[src/rtl/my_multicycle_leftshifter_pkg.sv]
// Shared types and constants for the iterative left shifter.
package my_multicycle_leftshifter_pkg;

  typedef enum logic [1:0] {
    IDLE  = 2'd0,
    SHIFT = 2'd1,
    DONE  = 2'd2
  } state_t;

  localparam int STAGE_SHIFT     = 4;
  localparam int DEFAULT_WIDTH   = 32;
  localparam int DEFAULT_SHAMT_W = 5;

endpackage

[src/rtl/my_4bit_leftshifter.sv]
// One combinational left-shift stage: moves data up by STAGE_SHIFT bits when enabled.
module my_4bit_leftshifter
  import my_multicycle_leftshifter_pkg::*;
#(
  parameter int WIDTH = DEFAULT_WIDTH
) (
  input  logic [WIDTH-1:0] data_input,
  input  logic             control_bit,
  output logic [WIDTH-1:0] data_output
);

  assign data_output = control_bit
                     ? {data_input[WIDTH-1-STAGE_SHIFT:0], {STAGE_SHIFT{1'b0}}}
                     : data_input;

endmodule

[src/rtl/my_multicycle_leftshifter.sv]
// Iterative logical left shifter: four bit positions per cycle, then a 0..3 residual step.
module my_multicycle_leftshifter
  import my_multicycle_leftshifter_pkg::*;
#(
  parameter int WIDTH   = DEFAULT_WIDTH,
  parameter int SHAMT_W = DEFAULT_SHAMT_W
) (
  input  logic               clock,
  input  logic               reset,
  input  logic               in_valid,
  output logic               in_ready,
  input  logic [WIDTH-1:0]   data_in,
  input  logic [SHAMT_W-1:0] shamt,
  output logic               out_valid,
  input  logic               out_ready,
  output logic [WIDTH-1:0]   data_out,
  output logic               busy
);

  localparam logic [SHAMT_W-1:0] STEP = SHAMT_W'(STAGE_SHIFT);

  state_t             state;
  logic [WIDTH-1:0]   acc;
  logic [SHAMT_W-1:0] rem;
  logic [WIDTH-1:0]   stage_out;
  logic [WIDTH-1:0]   residual_out;
  logic               stage_en;

  assign stage_en = (rem >= STEP);
  assign data_out = acc;

  my_4bit_leftshifter #(.WIDTH(WIDTH)) u_stage (
    .data_input  (acc),
    .control_bit (stage_en),
    .data_output (stage_out)
  );

  // Final partial step once fewer than four positions remain.
  always_comb begin
    residual_out = acc;
    case (rem[1:0])
      2'd0:    residual_out = acc;
      2'd1:    residual_out = {acc[WIDTH-2:0], 1'b0};
      2'd2:    residual_out = {acc[WIDTH-3:0], 2'b00};
      default: residual_out = {acc[WIDTH-4:0], 3'b000};
    endcase
  end

  always_ff @(posedge clock or negedge reset) begin
    if (!reset) begin
      state     <= IDLE;
      acc       <= '0;
      rem       <= '0;
      in_ready  <= 1'b1;
      out_valid <= 1'b0;
      busy      <= 1'b0;
    end else begin
      case (state)
        IDLE: begin
          if (in_valid && in_ready) begin
            acc      <= data_in;
            rem      <= shamt;
            state    <= SHIFT;
            in_ready <= 1'b0;
            busy     <= 1'b1;
          end
        end
        SHIFT: begin
          if (stage_en) begin
            acc <= stage_out;
            rem <= rem - STEP;
          end else begin
            acc       <= residual_out;
            rem       <= '0;
            state     <= DONE;
            out_valid <= 1'b1;
          end
        end
        DONE: begin
          if (out_ready) begin
            state     <= IDLE;
            out_valid <= 1'b0;
            busy      <= 1'b0;
            in_ready  <= 1'b1;
          end
        end
        default: begin
          state     <= IDLE;
          out_valid <= 1'b0;
          busy      <= 1'b0;
          in_ready  <= 1'b1;
        end
      endcase
    end
  end

endmodule
[config.mk]
export PLATFORM = asap7
export DESIGN_NAME = my_multicycle_leftshifter
export DESIGN_NICKNAME = d
export VERILOG_FILES = /design/src/rtl/my_multicycle_leftshifter_pkg.sv /design/src/rtl/my_4bit_leftshifter.sv /design/src/rtl/my_multicycle_leftshifter.sv
export SDC_FILE = /design/constraint.sdc
export NUM_CORES = 1
export LEC_CHECK = 0
export ABC_AREA = 1
export BUFFER_PORTS_ARGS = -buffer_cell BUFx2_ASAP7_75t_R
export CORE_ASPECT_RATIO = 0.75
export CORE_MARGIN = 2
export CORE_UTILIZATION = 55
export CORNER = TC
export DETAILED_ROUTE_END_ITERATION = 7
export PLACE_DENSITY = 0.8
export SYNTH_ARGS = -nofsm -noshare
export SYNTH_HDL_FRONTEND = slang
export SYNTH_SLANG_ARGS = --single-unit
[constraint.sdc]
# times in ps, capacitances in fF
create_clock -name clock -period 360 [get_ports clock]
set_clock_uncertainty 20 [all_clocks]
set_input_delay 72 -clock clock [delete_from_list [all_inputs] [get_ports clock]]
set_output_delay 72 -clock clock [all_outputs]
set_load 2 [all_outputs]
[asap7_excerpts/config.mk]
# Excerpt of asap7/config.mk
# The design's config.mk overrides what is set with ?=.
export DONT_USE_CELLS          = *x1p*_ASAP7* *xp*_ASAP7*
export DONT_USE_CELLS          += SDF* ICG*
export IO_PLACER_H             ?= M4
export IO_PLACER_V             ?= M5
export PLACE_DENSITY ?= 0.60
export MIN_ROUTING_LAYER       ?= M2
export MIN_CLK_ROUTING_LAYER   ?= M4
export MAX_ROUTING_LAYER       ?= M7
[asap7_excerpts/tech.lef]
# Excerpt of asap7/lef/asap7_tech_1x_201209.lef
LAYER M2
  TYPE ROUTING ;
  DIRECTION HORIZONTAL ;
  WIDTH 0.018 ;
  PITCH 0.045 0.036 ;
END M2
LAYER M3
  TYPE ROUTING ;
  DIRECTION VERTICAL ;
  PITCH 0.036 ;
  WIDTH 0.018 ;
END M3
LAYER M4
  TYPE ROUTING ;
  DIRECTION HORIZONTAL ;
  PITCH 0.048 ;
  WIDTH 0.024 ;
END M4
LAYER M5
  TYPE ROUTING ;
  DIRECTION VERTICAL ;
  PITCH 0.048 ;
  WIDTH 0.024 ;
END M5
LAYER M6
  TYPE ROUTING ;
  DIRECTION HORIZONTAL ;
  PITCH 0.064 ;
  WIDTH 0.032 ;
END M6
LAYER M7
  TYPE ROUTING ;
  DIRECTION VERTICAL ;
  PITCH 0.064 ;
  WIDTH 0.032 ;
  TYPE ROUTING ;
  DIRECTION VERTICAL ;
END M7
# Excerpt of asap7/lef/asap7sc7p5t_28_R_1x_220121a.lef
SITE asap7sc7p5t
  CLASS CORE ;
  SIZE 0.054 BY 0.270 ;
END asap7sc7p5t
[asap7_excerpts/setRC.tcl]
# Excerpt of asap7/setRC.tcl
# kohm/um and fF/um, for estimates until the routed wires are extracted.
set_layer_rc -layer M2 -resistance 4.62311E-02 -capacitance 1.84542E-01
set_layer_rc -layer M3 -resistance 3.63251E-02 -capacitance 1.53955E-01
set_layer_rc -layer M4 -resistance 2.03083E-02 -capacitance 1.89434E-01
set_layer_rc -layer M5 -resistance 1.93005E-02 -capacitance 1.71593E-01
set_layer_rc -layer M6 -resistance 1.18619E-02 -capacitance 1.76146E-01
set_layer_rc -layer M7 -resistance 1.25311E-02 -capacitance 1.47030E-01
set_wire_rc -signal -resistance 3.23151E-02 -capacitance 1.73323E-01
set_wire_rc -clock -resistance 5.13971E-02 -capacitance 1.44549E-01
[asap7_excerpts/cells.lib]
/* An excerpt, not the whole library; the values are those that the flow read. It holds, for a
   selection of cell families, the type with the most total area after synthesis of run 1. It also
   covers part of the worst setup path after layout of run 1. Delay tables are given for some arcs
   of that path. Further tables are examples, with their first few index points only. All files have
   the units and conditions of the first. Other cells, attributes and tables are omitted. */
/* asap7/lib/NLDM/asap7sc7p5t_AO_RVT_TT_nldm_211120.lib.gz */
library (asap7sc7p5t_AO_RVT_TT_nldm_211120) {
  delay_model : table_lookup;
  capacitive_load_unit (1,ff);
  leakage_power_unit : "1pW";
  time_unit : "1ps";
  voltage_unit : "1V";
  input_threshold_pct_fall : 50;
  input_threshold_pct_rise : 50;
  nom_temperature : 25;
  nom_voltage : 0.7;
  output_threshold_pct_fall : 50;
  output_threshold_pct_rise : 50;
  slew_lower_threshold_pct_fall : 10;
  slew_lower_threshold_pct_rise : 10;
  slew_upper_threshold_pct_fall : 90;
  slew_upper_threshold_pct_rise : 90;
  operating_conditions (PVT_0P7V_25C) {
    process : 1;
    temperature : 25;
    voltage : 0.7;
  }
  power_lut_template (power_template_7x7_x1) {
    variable_1 : input_transition_time;
    variable_2 : total_output_net_capacitance;
  }
  cell (AOI21x1_ASAP7_75t_R) {
    area : 0.11664;
    leakage_power () {
      value : 126.959;
    }
    pin (Y) {
      direction : output;
      function : "(!A1 * !B) + (!A2 * !B)";
      internal_power () {
        related_pin : "B";
        when : "(!A1 * !A2)";
        rise_power (power_template_7x7_x1) {
          index_1 ("5, 10, 20");
          index_2 ("0.36, 0.72");
          values ( \
            "0.253657, 0.257604", \
            "0.247912, 0.252821", \
            "0.24765, 0.247589" \
          );
        }
      }
    }
    pin (A1) {
      direction : input;
      capacitance : 1.11252;
      rise_capacitance : 1.09883;
      fall_capacitance : 1.11252;
    }
    pin (A2) {
      direction : input;
      capacitance : 0.963289;
      rise_capacitance : 0.963289;
      fall_capacitance : 0.962465;
    }
    pin (B) {
      direction : input;
      capacitance : 1.13437;
      rise_capacitance : 1.13437;
      fall_capacitance : 1.1324;
    }
  }
}
/* asap7/lib/NLDM/asap7sc7p5t_OA_RVT_TT_nldm_211120.lib.gz */
library (asap7sc7p5t_OA_RVT_TT_nldm_211120) {
  cell (OAI21x1_ASAP7_75t_R) {
    area : 0.11664;
    leakage_power () {
      value : 140.085;
    }
    pin (Y) {
      direction : output;
      function : "(!A1 * !A2) + (!B)";
    }
    pin (A1) {
      direction : input;
      capacitance : 1.1124;
      rise_capacitance : 1.1124;
      fall_capacitance : 1.09705;
    }
    pin (A2) {
      direction : input;
      capacitance : 0.952497;
      rise_capacitance : 0.952497;
      fall_capacitance : 0.952422;
    }
    pin (B) {
      direction : input;
      capacitance : 1.25069;
      rise_capacitance : 1.24855;
      fall_capacitance : 1.25069;
    }
  }
}
/* asap7/lib/NLDM/asap7sc7p5t_SEQ_RVT_TT_nldm_220123.lib */
library (asap7sc7p5t_SEQ_RVT_TT_nldm_220123) {
  lu_table_template (delay_template_7x7) {
    variable_1 : input_net_transition;
    variable_2 : total_output_net_capacitance;
  }
  power_lut_template (passive_power_template_7x1) {
    variable_1 : input_transition_time;
  }
  cell (DFFASRHQNx1_ASAP7_75t_R) {
    area : 0.37908;
    leakage_power () {
      value : 288.555;
    }
    pin (QN) {
      direction : output;
      function : "IQN";
      timing () {
        related_pin : "CLK";
        timing_sense : non_unate;
        timing_type : rising_edge;
        cell_rise (delay_template_7x7) {
          index_1 ("5, 10, 20, 40, 80, 160, 320");
          index_2 ("0.72, 1.44, 2.88, 5.76, 11.52, 23.04, 46.08");
          values ( \
            "51.286, 56.4726, 65.0016, 79.1087, 103.387, 149.391, 240.437", \
            "53.0107, 58.1956, 66.7304, 80.8384, 105.117, 151.12, 242.151", \
            "56.3661, 61.5683, 70.0939, 84.197, 108.496, 154.343, 245.679", \
            "61.9452, 67.1315, 75.668, 89.7751, 114.05, 160.054, 251.087", \
            "69.8395, 75.034, 83.5705, 97.6775, 121.97, 167.944, 259.157", \
            "80.5917, 85.7686, 94.3048, 108.414, 132.658, 178.637, 269.669", \
            "94.6007, 99.7828, 108.309, 122.414, 146.703, 192.672, 283.54" \
          );
        }
      }
    }
    pin (CLK) {
      direction : input;
      capacitance : 0.462899;
      rise_capacitance : 0.462899;
      fall_capacitance : 0.461096;
      internal_power () {
        when : "(!D * !RESETN * !SETN * !QN)";
        rise_power (passive_power_template_7x1) {
          index_1 ("5, 10, 20");
          values ( \
            "0.267014, 0.264108, 0.259228" \
          );
        }
      }
    }
    pin (D) {
      direction : input;
      capacitance : 0.561679;
      rise_capacitance : 0.561679;
      fall_capacitance : 0.558755;
    }
    pin (RESETN) {
      direction : input;
      capacitance : 0.73979;
      rise_capacitance : 0.73979;
      fall_capacitance : 0.737324;
    }
    pin (SETN) {
      direction : input;
      capacitance : 1.07945;
      rise_capacitance : 1.07724;
      fall_capacitance : 1.07945;
    }
    ff (IQN,IQNN) {
      clear : "!SETN";
      clocked_on : "CLK";
      next_state : "!D";
      preset : "!RESETN";
    }
  }
}
/* asap7/lib/NLDM/asap7sc7p5t_SIMPLE_RVT_TT_nldm_211120.lib.gz */
library (asap7sc7p5t_SIMPLE_RVT_TT_nldm_211120) {
  lu_table_template (delay_template_7x7_x1) {
    variable_1 : input_net_transition;
    variable_2 : total_output_net_capacitance;
  }
  cell (NAND2x1_ASAP7_75t_R) {
    area : 0.08748;
    leakage_power () {
      value : 91.2355;
    }
    pin (Y) {
      direction : output;
      function : "(!A) + (!B)";
    }
    pin (A) {
      direction : input;
      capacitance : 0.990183;
      rise_capacitance : 0.990183;
      fall_capacitance : 0.953971;
    }
    pin (B) {
      direction : input;
      capacitance : 0.990331;
      rise_capacitance : 0.988843;
      fall_capacitance : 0.990331;
    }
  }
  cell (NOR2x1_ASAP7_75t_R) {
    area : 0.08748;
    leakage_power () {
      value : 82.0628;
    }
    pin (Y) {
      direction : output;
      function : "(!A * !B)";
    }
    pin (A) {
      direction : input;
      capacitance : 1.00136;
      rise_capacitance : 0.963743;
      fall_capacitance : 1.00136;
    }
    pin (B) {
      direction : input;
      capacitance : 1.01718;
      rise_capacitance : 1.01718;
      fall_capacitance : 1.01471;
    }
  }
  cell (NOR2x2_ASAP7_75t_R) {
    area : 0.1458;
    pin (Y) {
      direction : output;
      function : "(!A * !B)";
      timing () {
        related_pin : "A";
        timing_sense : negative_unate;
        timing_type : combinational;
        cell_fall (delay_template_7x7_x1) {
          index_1 ("5, 10, 20, 40, 80, 160, 320");
          index_2 ("1.44, 2.88, 5.76, 11.52, 23.04, 46.08, 92.16");
          values ( \
            "8.76278, 11.2455, 16.0231, 25.4734, 44.2764, 81.7924, 156.787", \
            "10.4477, 12.9059, 17.7242, 27.2258, 45.9804, 83.4659, 158.431", \
            "13.5865, 16.426, 21.2654, 30.7164, 49.3939, 86.9304, 161.945", \
            "18.053, 21.9103, 27.9938, 37.7915, 56.8479, 94.0475, 168.771", \
            "24.284, 29.2631, 37.7358, 50.7992, 71.1425, 108.77, 183.167", \
            "32.8852, 39.7277, 51.1371, 69.0059, 96.1744, 137.75, 212.391", \
            "44.9719, 53.9471, 69.1675, 93.7369, 130.099, 186.405, 269.296" \
          );
        }
      }
    }
    pin (A) {
      direction : input;
      capacitance : 1.93079;
      rise_capacitance : 1.86264;
      fall_capacitance : 1.93079;
    }
    pin (B) {
      direction : input;
      capacitance : 2.05083;
      rise_capacitance : 2.05083;
      fall_capacitance : 2.04352;
    }
  }
}
The excerpt's cells in the synthesized netlist of run 1
Instances and area
  DFFASRHQNx1: count 42, area of all instances 15.921 sq um
  AOI21x1: count 61, area of all instances 7.115 sq um
  OAI21x1: count 61, area of all instances 7.115 sq um
  NOR2x1: count 60, area of all instances 5.249 sq um
  NAND2x1: count 46, area of all instances 4.024 sq um
  NOR2x2: count 2, area of all instances 0.292 sq um
  types not in the excerpt (17): count 153, area of all instances 12.903 sq um
  total: count 425, area of all instances 52.619 sq um

Slew, load and delay along the final worst setup path of run 1
Extracted parasitics: loads include the wires, and delays are computed at the effective capacitance, not at the whole load.
Start of the path
  kind: register to register
  launch clock arrival: 56.8 ps
Arcs
  DFFASRHQNx1: pins CLK to QN, transitions rise to rise, wire delay to the input 0.0 ps, slew at the input 24.5 ps, output load 5.77 fF, cell delay 85.1 ps
  NOR2x2: pins A to Y, transitions rise to fall, wire delay to the input 0.8 ps, slew at the input 64.8 ps, output load 8.34 fF, cell delay 39.0 ps
  INVx4: pins A to Y, transitions fall to rise, wire delay to the input 0.7 ps, slew at the input 45.8 ps, output load 2.55 fF, cell delay 15.0 ps
  BUFx3: pins A to Y, transitions rise to rise, wire delay to the input 0.1 ps, slew at the input 16.8 ps, output load 36.97 fF, cell delay 63.5 ps
  NAND2x1: pins B to Y, transitions rise to fall, wire delay to the input 7.9 ps, slew at the input 123.8 ps, output load 1.65 fF, cell delay 25.7 ps
  OAI21x1: pins B to Y, transitions fall to rise, wire delay to the input 0.2 ps, slew at the input 34.2 ps, output load 1.00 fF, cell delay 13.5 ps
  NOR2x1: pins A to Y, transitions rise to fall, wire delay to the input 0.1 ps, slew at the input 26.9 ps, output load 1.27 fF, cell delay 17.6 ps
  AOI21x1: pins A2 to Y, transitions fall to rise, wire delay to the input 0.1 ps, slew at the input 24.4 ps, output load 0.98 fF, cell delay 16.0 ps
At the end point
  arrival time: 342.2 ps
  required time: 378.7 ps
  slack: 36.5 ps

==> run_results.csv, run 1 <==
group,metric,value,unit
grt,grt_usage,7.85,%
power,power_density,23100,nW/um^2
final_layout,regArea,15.9,sq um
logic_synthesis,ys.flop_type,"DFFASRHQNx1",
final_layout,layout-drive-gt1-share,21.3,%
timing,relSlewSlack,52.8,%
place,gp_congestion,0.586,
final_layout,fin_nets,548,
drt,m3_length,564,um
clock_network,numCtsBuffers,5,
clock_network,cts.repair.resized,0,
timing,fmax,3090,MHz
final_layout,diodes,0,
clock_network,cts_tree,"built",
logic_synthesis,ys_ff_latch,42,
final_layout,fillCellCount,514,
clock_network,htree_levels,2,
logic_synthesis,async_flop_share,100,%
grt,grt_pass1_wl,1940,um
floorplan,die_w,15.3,um
place,dpl-instance-area,58.7,sq um
drt,firstDrtPassIters,3,
drt,via_count,3997,
timing,drv_slew,0,
timing,worstMarginPinSlew,151,ps
logic_synthesis,yosysWarnings,1,
timing,period_share,89.9,%
power,p_leak,0.0373,uW
floorplan,initial_utilization,57.8,%
logic_synthesis,synth_area_leaders,"DFFASRHQNx1 (30%), AOI21x1 (14%), OAI21x1 (14%)",
drt,drtIter0Drc,95,
power,ir_drop,9.75,mV
clock_network,cts_root_buf,"BUFx4",
clock_network,path_clk_slew,24,ps
clock_network,clock_path_buffers,2,
setup_path,cp-end-kind,"flip-flop",
final_layout,multiInputGateArea,30.2,sq um
logic_synthesis,ys_seq_area_share,30.3,%
drt,m2_length,427,um
drt,vias_per_cell,7.05,
power,power_frac_seq,28.0,%
final_layout,syn_to_final_growth,12.8,%
floorplan,die-height,12.5,um
drt,wl_per_cell,2.13,um
grt,gr-total-overflow,0,
timing,period_minus_slack,324,ps
setup_path,crit_required,379,ps
power,swShare,56.5,%
clock_network,hold_buffers,0,
power,p_comb_share,66.5,%
timing,rsz0062_at_grt,"false",
floorplan,num_rows,30,
flow_run,cap_viol_max_count,0,
setup_path,startpoint_type,"flip-flop",
clock_network,clk_latency,57,ps
final_layout,fin_area,59.4,sq um
grt,grt_pass1_vias,3787,
floorplan,fp.coreArea,91.0,sq um
place,dpl.hpwl,919,um
place,io_buffers,75,
drt,wl,1210,um
timing,tns,0,ps
power,clkPwrFrac,5.5,%
logic_synthesis,synthCells,425,
setup_path,cp.arrival,342,ps
floorplan,num_io_pins,76,
logic_synthesis,synth_cell_type_count,23,
logic_synthesis,avgSynthCellArea,0.124,sq um
timing,fin_ws,36.5,ps
place,pre_cts_ws,37.7,ps
drt,drc,0,
outcome,status,"completed",
logic_synthesis,synth_top_area_share,30.3,%
drt,wl_m4,157,um
hold_path,min_path_type,"input port to asynchronous set/reset pin",
clock_network,cts_setup_buffers,0,
setup_path,worstSetupPathType,"flip-flop to flip-flop",
clock_network,cts.sinks,42,
logic_synthesis,netlist_area,52.6,sq um
logic_synthesis,yosysTopAreaCell,"DFFASRHQNx1",
grt,grt_max_degree,33,
timing,hold_viol,0,
power,cell_internal_pwr,597,uW
timing,finalSetupViolCount,0,
power,power.switching,776,uW
logic_synthesis,yosys-top-cells-count,"AOI21x1 (61), OAI21x1 (61), NOR2x1 (60)",
drt,ant_nets,0,
setup_path,critPathMaxFanout,32,
floorplan,fp.dieArea,191,sq um
## registers in the layout (all words and copies together) (netlist names)
register and count:
data_out 32, rem 5, state 2, busy 1, in_ready 1, out_valid 1
## per-stage QoR
stage | cells | total power [uW] | util (%) | hold WS [ps]
after detailed placement | 560 | 1300 | 64.5 | 48.1
after global routing | 567 | 1430 | 65.2 | 4.36
final | 567 | 1370 | 65.2 | 5.81
after floorplan | 466 | 1190 | - | 25.3
after CTS | 567 | 1380 | 65.2 | 4.70
after global placement | 560 | 1280 | 64.5 | 47.5
## worst max-delay path, stage by stage, from the launching register on
cell,delay (ps)
DFFASRHQNx1,85
NOR2x2,39
INVx4,15
BUFx3,63
NAND2x1,26
OAI21x1,14
NOR2x1,18
AOI21x1,16
## area by class of cell
class,instances,area share (%)
multi-input combinational,279,50.9
sequential,42,26.8
timing repair buffer,90,11.5
inverter,47,3.59
tie,42,3.10
tap,60,2.95
clock buffer,7,1.11
## worst paths after layout
| kind | start | endpoint | slack [ps] | cells after the start |
|---|---|---|---|---|
| max | state[0] | data_out[27] | 36 | 7 |
| min | reset | data_out[2] | 6 | 1 |
| max reg2reg | state[0] | data_out[27] | 36 | 7 |
| min reg2reg | data_out[31] | data_out[31] | 47 | 3 |
| max in group asynchronous | reset | data_out[13] | 241 | 2 |
| min in group clock | shamt[1] | rem[1] | 14 | 2 |
## cell families (layout without fill, tap and decap cells)
family / after synthesis / after routing / share of synthesized area [%]
buf+inv: 103 / 144 / 12.2
other cells: 1 / 42 / 0.0831
flops: 42 / 42 / 30.3
compound gates: 165 / 165 / 38.1
simple gates: 114 / 114 / 19.3
## placed cells by master, fill, tap and decap left out, drive strengths merged
cell type	instances
OAI21	61
AOI22	2
OR3	1
INV	47
NAND2	46
BUF	97
NOR2	62
DFFASRHQN	42
AO22	3
AND2	2
OAI22	30
OA21	4
NAND3	1
AO21	4
AND4	1
AOI21	61
TIEHI	42
AND3	1
## power by group through the flow
| stage | Sequential, uW | Combinational, uW | Clock [uW] |
|---|---|---|---|
| 2_1_floorplan | 284 | 904 | 0 |
| 6_report | 384 | 913 | 75.3 |
| 4_1_cts | 382 | 917 | 76.0 |
| 3_3_place_gp | 384 | 900 | 0 |
| 5_1_grt | 391 | 963 | 80.0 |
| 3_5_place_dp | 386 | 915 | 0 |
## metal layers
| metal | global-route usage, % | part of all wire (%) | vias up |
|---|---|---|---|
| M1 | - | - | 1496 |
| M2 | 18.1 | 35 | 2141 |
| M3 | 15.1 | 47 | 303 |
| M4 | 3.11 | 13 | 57 |
| M5 | 1.99 | 4.7 | 0 |
| M6 | 0 | 0 | 0 |
| M7 | 0 | 0 | - |
Power figures use the tool's default switching activity.
==> run 2, diff against run 1 <==
- CORE_UTILIZATION: 55 -> 57
- PLACE_DENSITY: 0.8 -> 0.82
- SETUP_SLACK_MARGIN: not set -> 10.0
==> run 2 against run 1 <==
Clock power rose by 7.6%. Sequential share of layout area rose by 0.059 points. Cell area fell by 0.22%. Non-clock buffer count fell by 4. Critical path depth fell by 1. Final cell count fell by 0.53%. Largest power group unchanged. Highest routed layer unchanged.
==> run_results.csv, run 2 (synthesized netlist as in run 1, its figures left out) <==
group,metric,value,unit
outcome,status,"completed",
final_layout,diodes,0,
clock_network,clock_path_buffers,2,
drt,vias_per_cell,7.15,
timing,fin_ws,35.7,ps
clock_network,hold_buffers,0,
setup_path,critPathMaxFanout,32,
timing,relSlewSlack,51.8,%
timing,period_share,90.1,%
drt,drc,0,
timing,finalSetupViolCount,0,
clock_network,cts.repair.resized,0,
grt,grt_max_degree,35,
floorplan,fp.dieArea,186,sq um
drt,firstDrtPassIters,4,
floorplan,num_rows,30,
power,p_leak,0.0373,uW
place,io_buffers,75,
clock_network,cts_tree,"built",
setup_path,crit_required,381,ps
setup_path,cp-end-kind,"flip-flop",
grt,grt_usage,7.70,%
timing,period_minus_slack,324,ps
setup_path,cp.arrival,345,ps
grt,grt_pass1_wl,1900,um
clock_network,numCtsBuffers,5,
grt,gr-total-overflow,0,
drt,wl_per_cell,2.10,um
place,dpl.hpwl,870,um
setup_path,reg2regPathDepth,6,
power,ir_drop,8.06,mV
timing,fmax,3080,MHz
floorplan,initial_utilization,59.0,%
timing,worstMarginPinSlew,154,ps
final_layout,largest_reg_flops,32,
place,gp_congestion,0.567,
timing,hold_viol,0,
drt,drtIter0Drc,88,
clock_network,cts.sinks,42,
timing,rsz0062_at_grt,"false",
power,p_total,1370,uW
drt,via_count,4033,
floorplan,die-height,12.3,um
clock_network,clk_latency,59,ps
drt,wl,1190,um
drt,ant_nets,0,
power,power_density,23200,nW/um^2
clock_network,cts_root_buf,"BUFx4",
clock_network,path_clk_slew,27,ps
final_layout,syn_to_final_growth,12.6,%
final_layout,layout-drive-gt1-share,20.8,%
final_layout,final_cells,564,
setup_path,startpoint_type,"flip-flop",
flow_run,cap_viol_max_count,0,
clock_network,cts_setup_buffers,0,
floorplan,fp.coreArea,89.2,sq um
floorplan,num_io_pins,76,
grt,grt_pass1_vias,3697,
clock_network,htree_levels,2,
place,dp.cells,556,
final_layout,final_cell_mix,"BUFx2 (75), AOI21x1 (61), OAI21x1 (61)",
floorplan,die_w,15.1,um
final_layout,fin_nets,544,
timing,tns,0,ps
final_layout,mostFrequentLayoutCell,"BUFx2",
timing,drv_slew,0,
place,pre_cts_ws,40.9,ps
hold_path,min_path_type,"input port to asynchronous set/reset pin",
setup_path,worstSetupPathType,"flip-flop to flip-flop",
-- run 2: cell types whose count changed in the layout (fill, tap and decap cells not counted), sizes merged --
cell / change
BUF: -6
INV: +3
-- run 2: routing by layer --
metal / share of wire, % / wire length, um / track usage, % / up-vias
M6: 0 / 0 / 0 / 0
M5: 4.1 / 49 / 1.93 / 0
M2: 37 / 435 / 18.8 / 2181
M1: - / - / - / 1489
M7: 0 / 0 / 0 / -
M4: 14 / 161 / 2.86 / 53
M3: 45 / 539 / 14.0 / 310
-- run 2: cell type report --
| cell class | instances | area (sq um) |
|---|---|---|
| flip-flops and latches | 42 | 15.9 |
| well taps | 60 | 1.75 |
| multi-input cells | 279 | 30.2 |
| repair buffers | 86 | 6.60 |
| clock inverters | 3 | 0.248 |
| fillers | 499 | 30.0 |
| inverters | 47 | 2.13 |
| clock buffers | 5 | 0.510 |
| tie cells | 42 | 1.84 |
-- run 2: where the power goes --
| group | switching, uW | internal, uW |
|---|---|---|
| combinational | 595 | 313 |
| clock | 51.9 | 29.1 |
| sequential | 133 | 250 |
| total | 779 | 592 |
-- run 2: path summary, 6_finish.rpt --
kind / start / end / slack (ps)
max: state[0] / data_out[29] / 36
min: reset / data_out[26] / 0.9
max reg2reg: state[0] / data_out[29] / 36
min reg2reg: data_out[31] / data_out[31] / 46
max in group asynchronous: reset / data_out[15] / 232
min in group clock: shamt[0] / rem[0] / 10
-- run 2: stage by stage --
step                cell area (sq um)  util [%]  hold slack (ps)
floorplan                        54.4         -             25.3
global placement                 58.5      65.5             47.0
detailed placement               58.5      65.5             47.9
CTS                              59.2      66.4             3.44
global route                     59.2      66.4             1.81
finish                           59.2      66.4            0.902
-- run 2: critical path, cell delays in order (launching register included) --
cell         delay (ps)
DFFASRHQNx1          88
NOR2x2               36
INVx4                13
NOR2x2               13
BUFx3                73
OAI21x1              31
AOI21x1              16
==> run 3, diff against run 2 <==
- ABC_AREA: 1 -> 0
==> run 3 against run 2 <==
Register-to-register slack lost 4 ps. Area after synthesis grew 2.7%. Count of clock-buffer cells in the layout grew 2. Wire length grew 13%. Hold slack gained 8.8 ps. Sequential share of layout area shrank 0.67 points. Global-route usage grew 0.71 points.
==> run_results.csv, run 3 <==
group,metric,value,unit
setup_path,crit_slowest_cell,"DFFASRHQNx1",
logic_synthesis,synth_most_common_cell,"OA211x2",
setup_path,crit_chain,"NAND3x1, OR5x1, BUFx6f, AND5x1, AO21x2",
setup_path,worstSetupPathType,"flip-flop to flip-flop",
final_layout,diodes,0,
timing,relSlewSlack,58.6,%
outcome,status,"completed",
setup_path,crit_buf_inv,1,
setup_path,cp.arrival,349,ps
drt,via_count,4781,
timing,drv_slew,0,
setup_path,critPathMaxFanout,24,
logic_synthesis,yosysWarnings,1,
clock_network,clk_latency,58,ps
logic_synthesis,ys_seq_area_share,29.5,%
hold_path,min_path_type,"input port to asynchronous set/reset pin",
setup_path,reg2regPathDepth,5,
clock_network,cts.repair.resized,0,
final_layout,syn_to_final_growth,12.4,%
clock_network,numCtsBuffers,5,
grt,grt_pass1_vias,4159,
clock_network,cts.sinks,42,
logic_synthesis,ys_ff_latch,42,
logic_synthesis,synth_top_area_share,29.5,%
clock_network,htree_levels,2,
logic_synthesis,yosysTopAreaCell,"DFFASRHQNx1",
final_layout,fin_nets,547,
drt,wl,1340,um
floorplan,fp.coreArea,90.5,sq um
grt,grt_max_degree,58,
floorplan,die-height,12.4,um
logic_synthesis,ys.flop_type,"DFFASRHQNx1",
logic_synthesis,synth_cell_type_count,40,
logic_synthesis,async_flop_share,100,%
place,gp_congestion,0.576,
setup_path,crit_required,381,ps
grt,grt_pass1_wl,2130,um
logic_synthesis,synthCells,415,
floorplan,num_rows,30,
setup_path,rr_endpoint,"data_out[0]",
logic_synthesis,avgSynthCellArea,0.130,sq um
timing,period_share,91.3,%
drt,drc,0,
final_layout,fin_util,67.1,%
setup_path,cp-end-kind,"flip-flop",
power,power_density,21800,nW/um^2
setup_path,critical-path-top-delay-family,"simple AND/OR/NAND/NOR gates",
timing,period_minus_slack,329,ps
drt,vias_per_cell,8.43,
timing,worstMarginPinSlew,132,ps
clock_network,clock_path_buffers,2,
grt,grt_usage,8.41,%
clock_network,cts_tree,"built",
clock_network,cts_setup_buffers,0,
final_layout,largest_reg_flops,32,
logic_synthesis,synth_area_leaders,"DFFASRHQNx1 (29%), OA211x2 (11%), AOI22x1 (7.8%)",
clock_network,cts_root_buf,"BUFx4",
floorplan,fp.dieArea,189,sq um
setup_path,regToRegSetupSlack,31,ps
floorplan,die_w,15.2,um
flow_run,cap_viol_max_count,0,
drt,wl_per_cell,2.36,um
place,io_buffers,75,
timing,finalSetupViolCount,0,
clock_network,path_clk_slew,25,ps
power,ir_drop,8.72,mV
floorplan,num_io_pins,76,
power,p_leak,0.0434,uW
grt,gr-total-overflow,0,
setup_path,r2r_start,"rem[2]",
drt,ant_nets,0,
timing,rsz0062_at_grt,"false",
setup_path,critical_path.max_stage_delay,86,ps
final_layout,mostFrequentLayoutCell,"BUFx2",
timing,fmax,3040,MHz
drt,firstDrtPassIters,4,
timing,hold_viol,0,
clock_network,hold_buffers,0,
setup_path,startpoint_type,"flip-flop",
timing,tns,0,ps
floorplan,initial_utilization,59.7,%
final_layout,layout-drive-gt1-share,40.0,%
final_layout,final_cell_mix,"BUFx2 (77), OA211x2 (52), DFFASRHQNx1 (42), TIEHIx1 (42), INVx1 (37)",
drt,drtIter0Drc,140,
logic_synthesis,netlist_area,54.0,sq um
place,dpl.hpwl,945,um
logic_synthesis,yosys-top-cells-count,"OA211x2 (52), DFFASRHQNx1 (42), INVx1 (38)",
## run 3: cells by family after synthesis
logic type             after synthesis  share of synthesized area [%]
AO/OA/AOI/OAI                      135                           31.1
XOR/XNOR                             1                          0.297
buffers and inverters               91                           12.3
flip-flops                          42                           29.5
other                                1                         0.0809
AND/OR/NAND/NOR                    145                           26.7
## run 3: report_power, final
| part | internal (uW) | switching, uW |
|---|---|---|
| Sequential | 249 | 114 |
| Clock | 31.8 | 45.8 |
| Combinational | 414 | 471 |
## run 3: worst register-to-register path, stage by stage (launching register included)
cell	delay [ps]
DFFASRHQNx1	86
NAND3x1	44
OR5x1	54
BUFx6f	37
AND5x1	52
AO21x2	19
## run 3: area by class of cell
type                            count  area, sq um
Inverter                           40         1.84
Multi-Input combinational cell    281         31.4
Sequential cell                    42         15.9
Timing Repair Buffer               94         7.25
Fill cell                         502         29.8
Clock buffer                        7        0.656
Clock inverter                      1       0.0729
Tie cell                           42         1.84
Tap cell                           60         1.75
## run 3: how the worst max path moves through the flow
| stage | start | endpoint | slack [ps] | cells after the start |
|---|---|---|---|---|
| 2_1_floorplan | rem[1] | data_out[30] | 72 | 6 |
| 3_3_place_gp | rem[2] | data_out[0] | 49 | 5 |
| 3_5_place_dp | rem[2] | data_out[0] | 42 | 5 |
| 4_1_cts | rem[2] | data_out[0] | 36 | 5 |
| 5_1_grt | rem[2] | data_out[0] | 24 | 5 |
| 6_report | rem[2] | data_out[0] | 31 | 5 |
## run 3: metrics by stage
step	area, sq um	instances	setup WS (ps)	hold WS, ps	power [uW]
after floorplan	55.8	456	71.8	25.3	1160
after global placement	60.0	559	48.5	36.7	1240
after detailed placement	60.0	559	42.1	36.7	1250
after CTS	60.7	567	35.8	13.0	1320
after global routing	60.7	567	24.2	11.1	1380
final	60.7	567	31.4	9.70	1330
## run 3: metal layers
metal | up-vias | routed length [um] | global-route usage, %
M3 | 495 | 623 | 16.1
M4 | 51 | 210 | 2.31
M1 | 1720 | - | -
M6 | 0 | 0 | 0
M7 | - | 0 | 0
M5 | 0 | 53 | 2.09
M2 | 2515 | 453 | 20.4
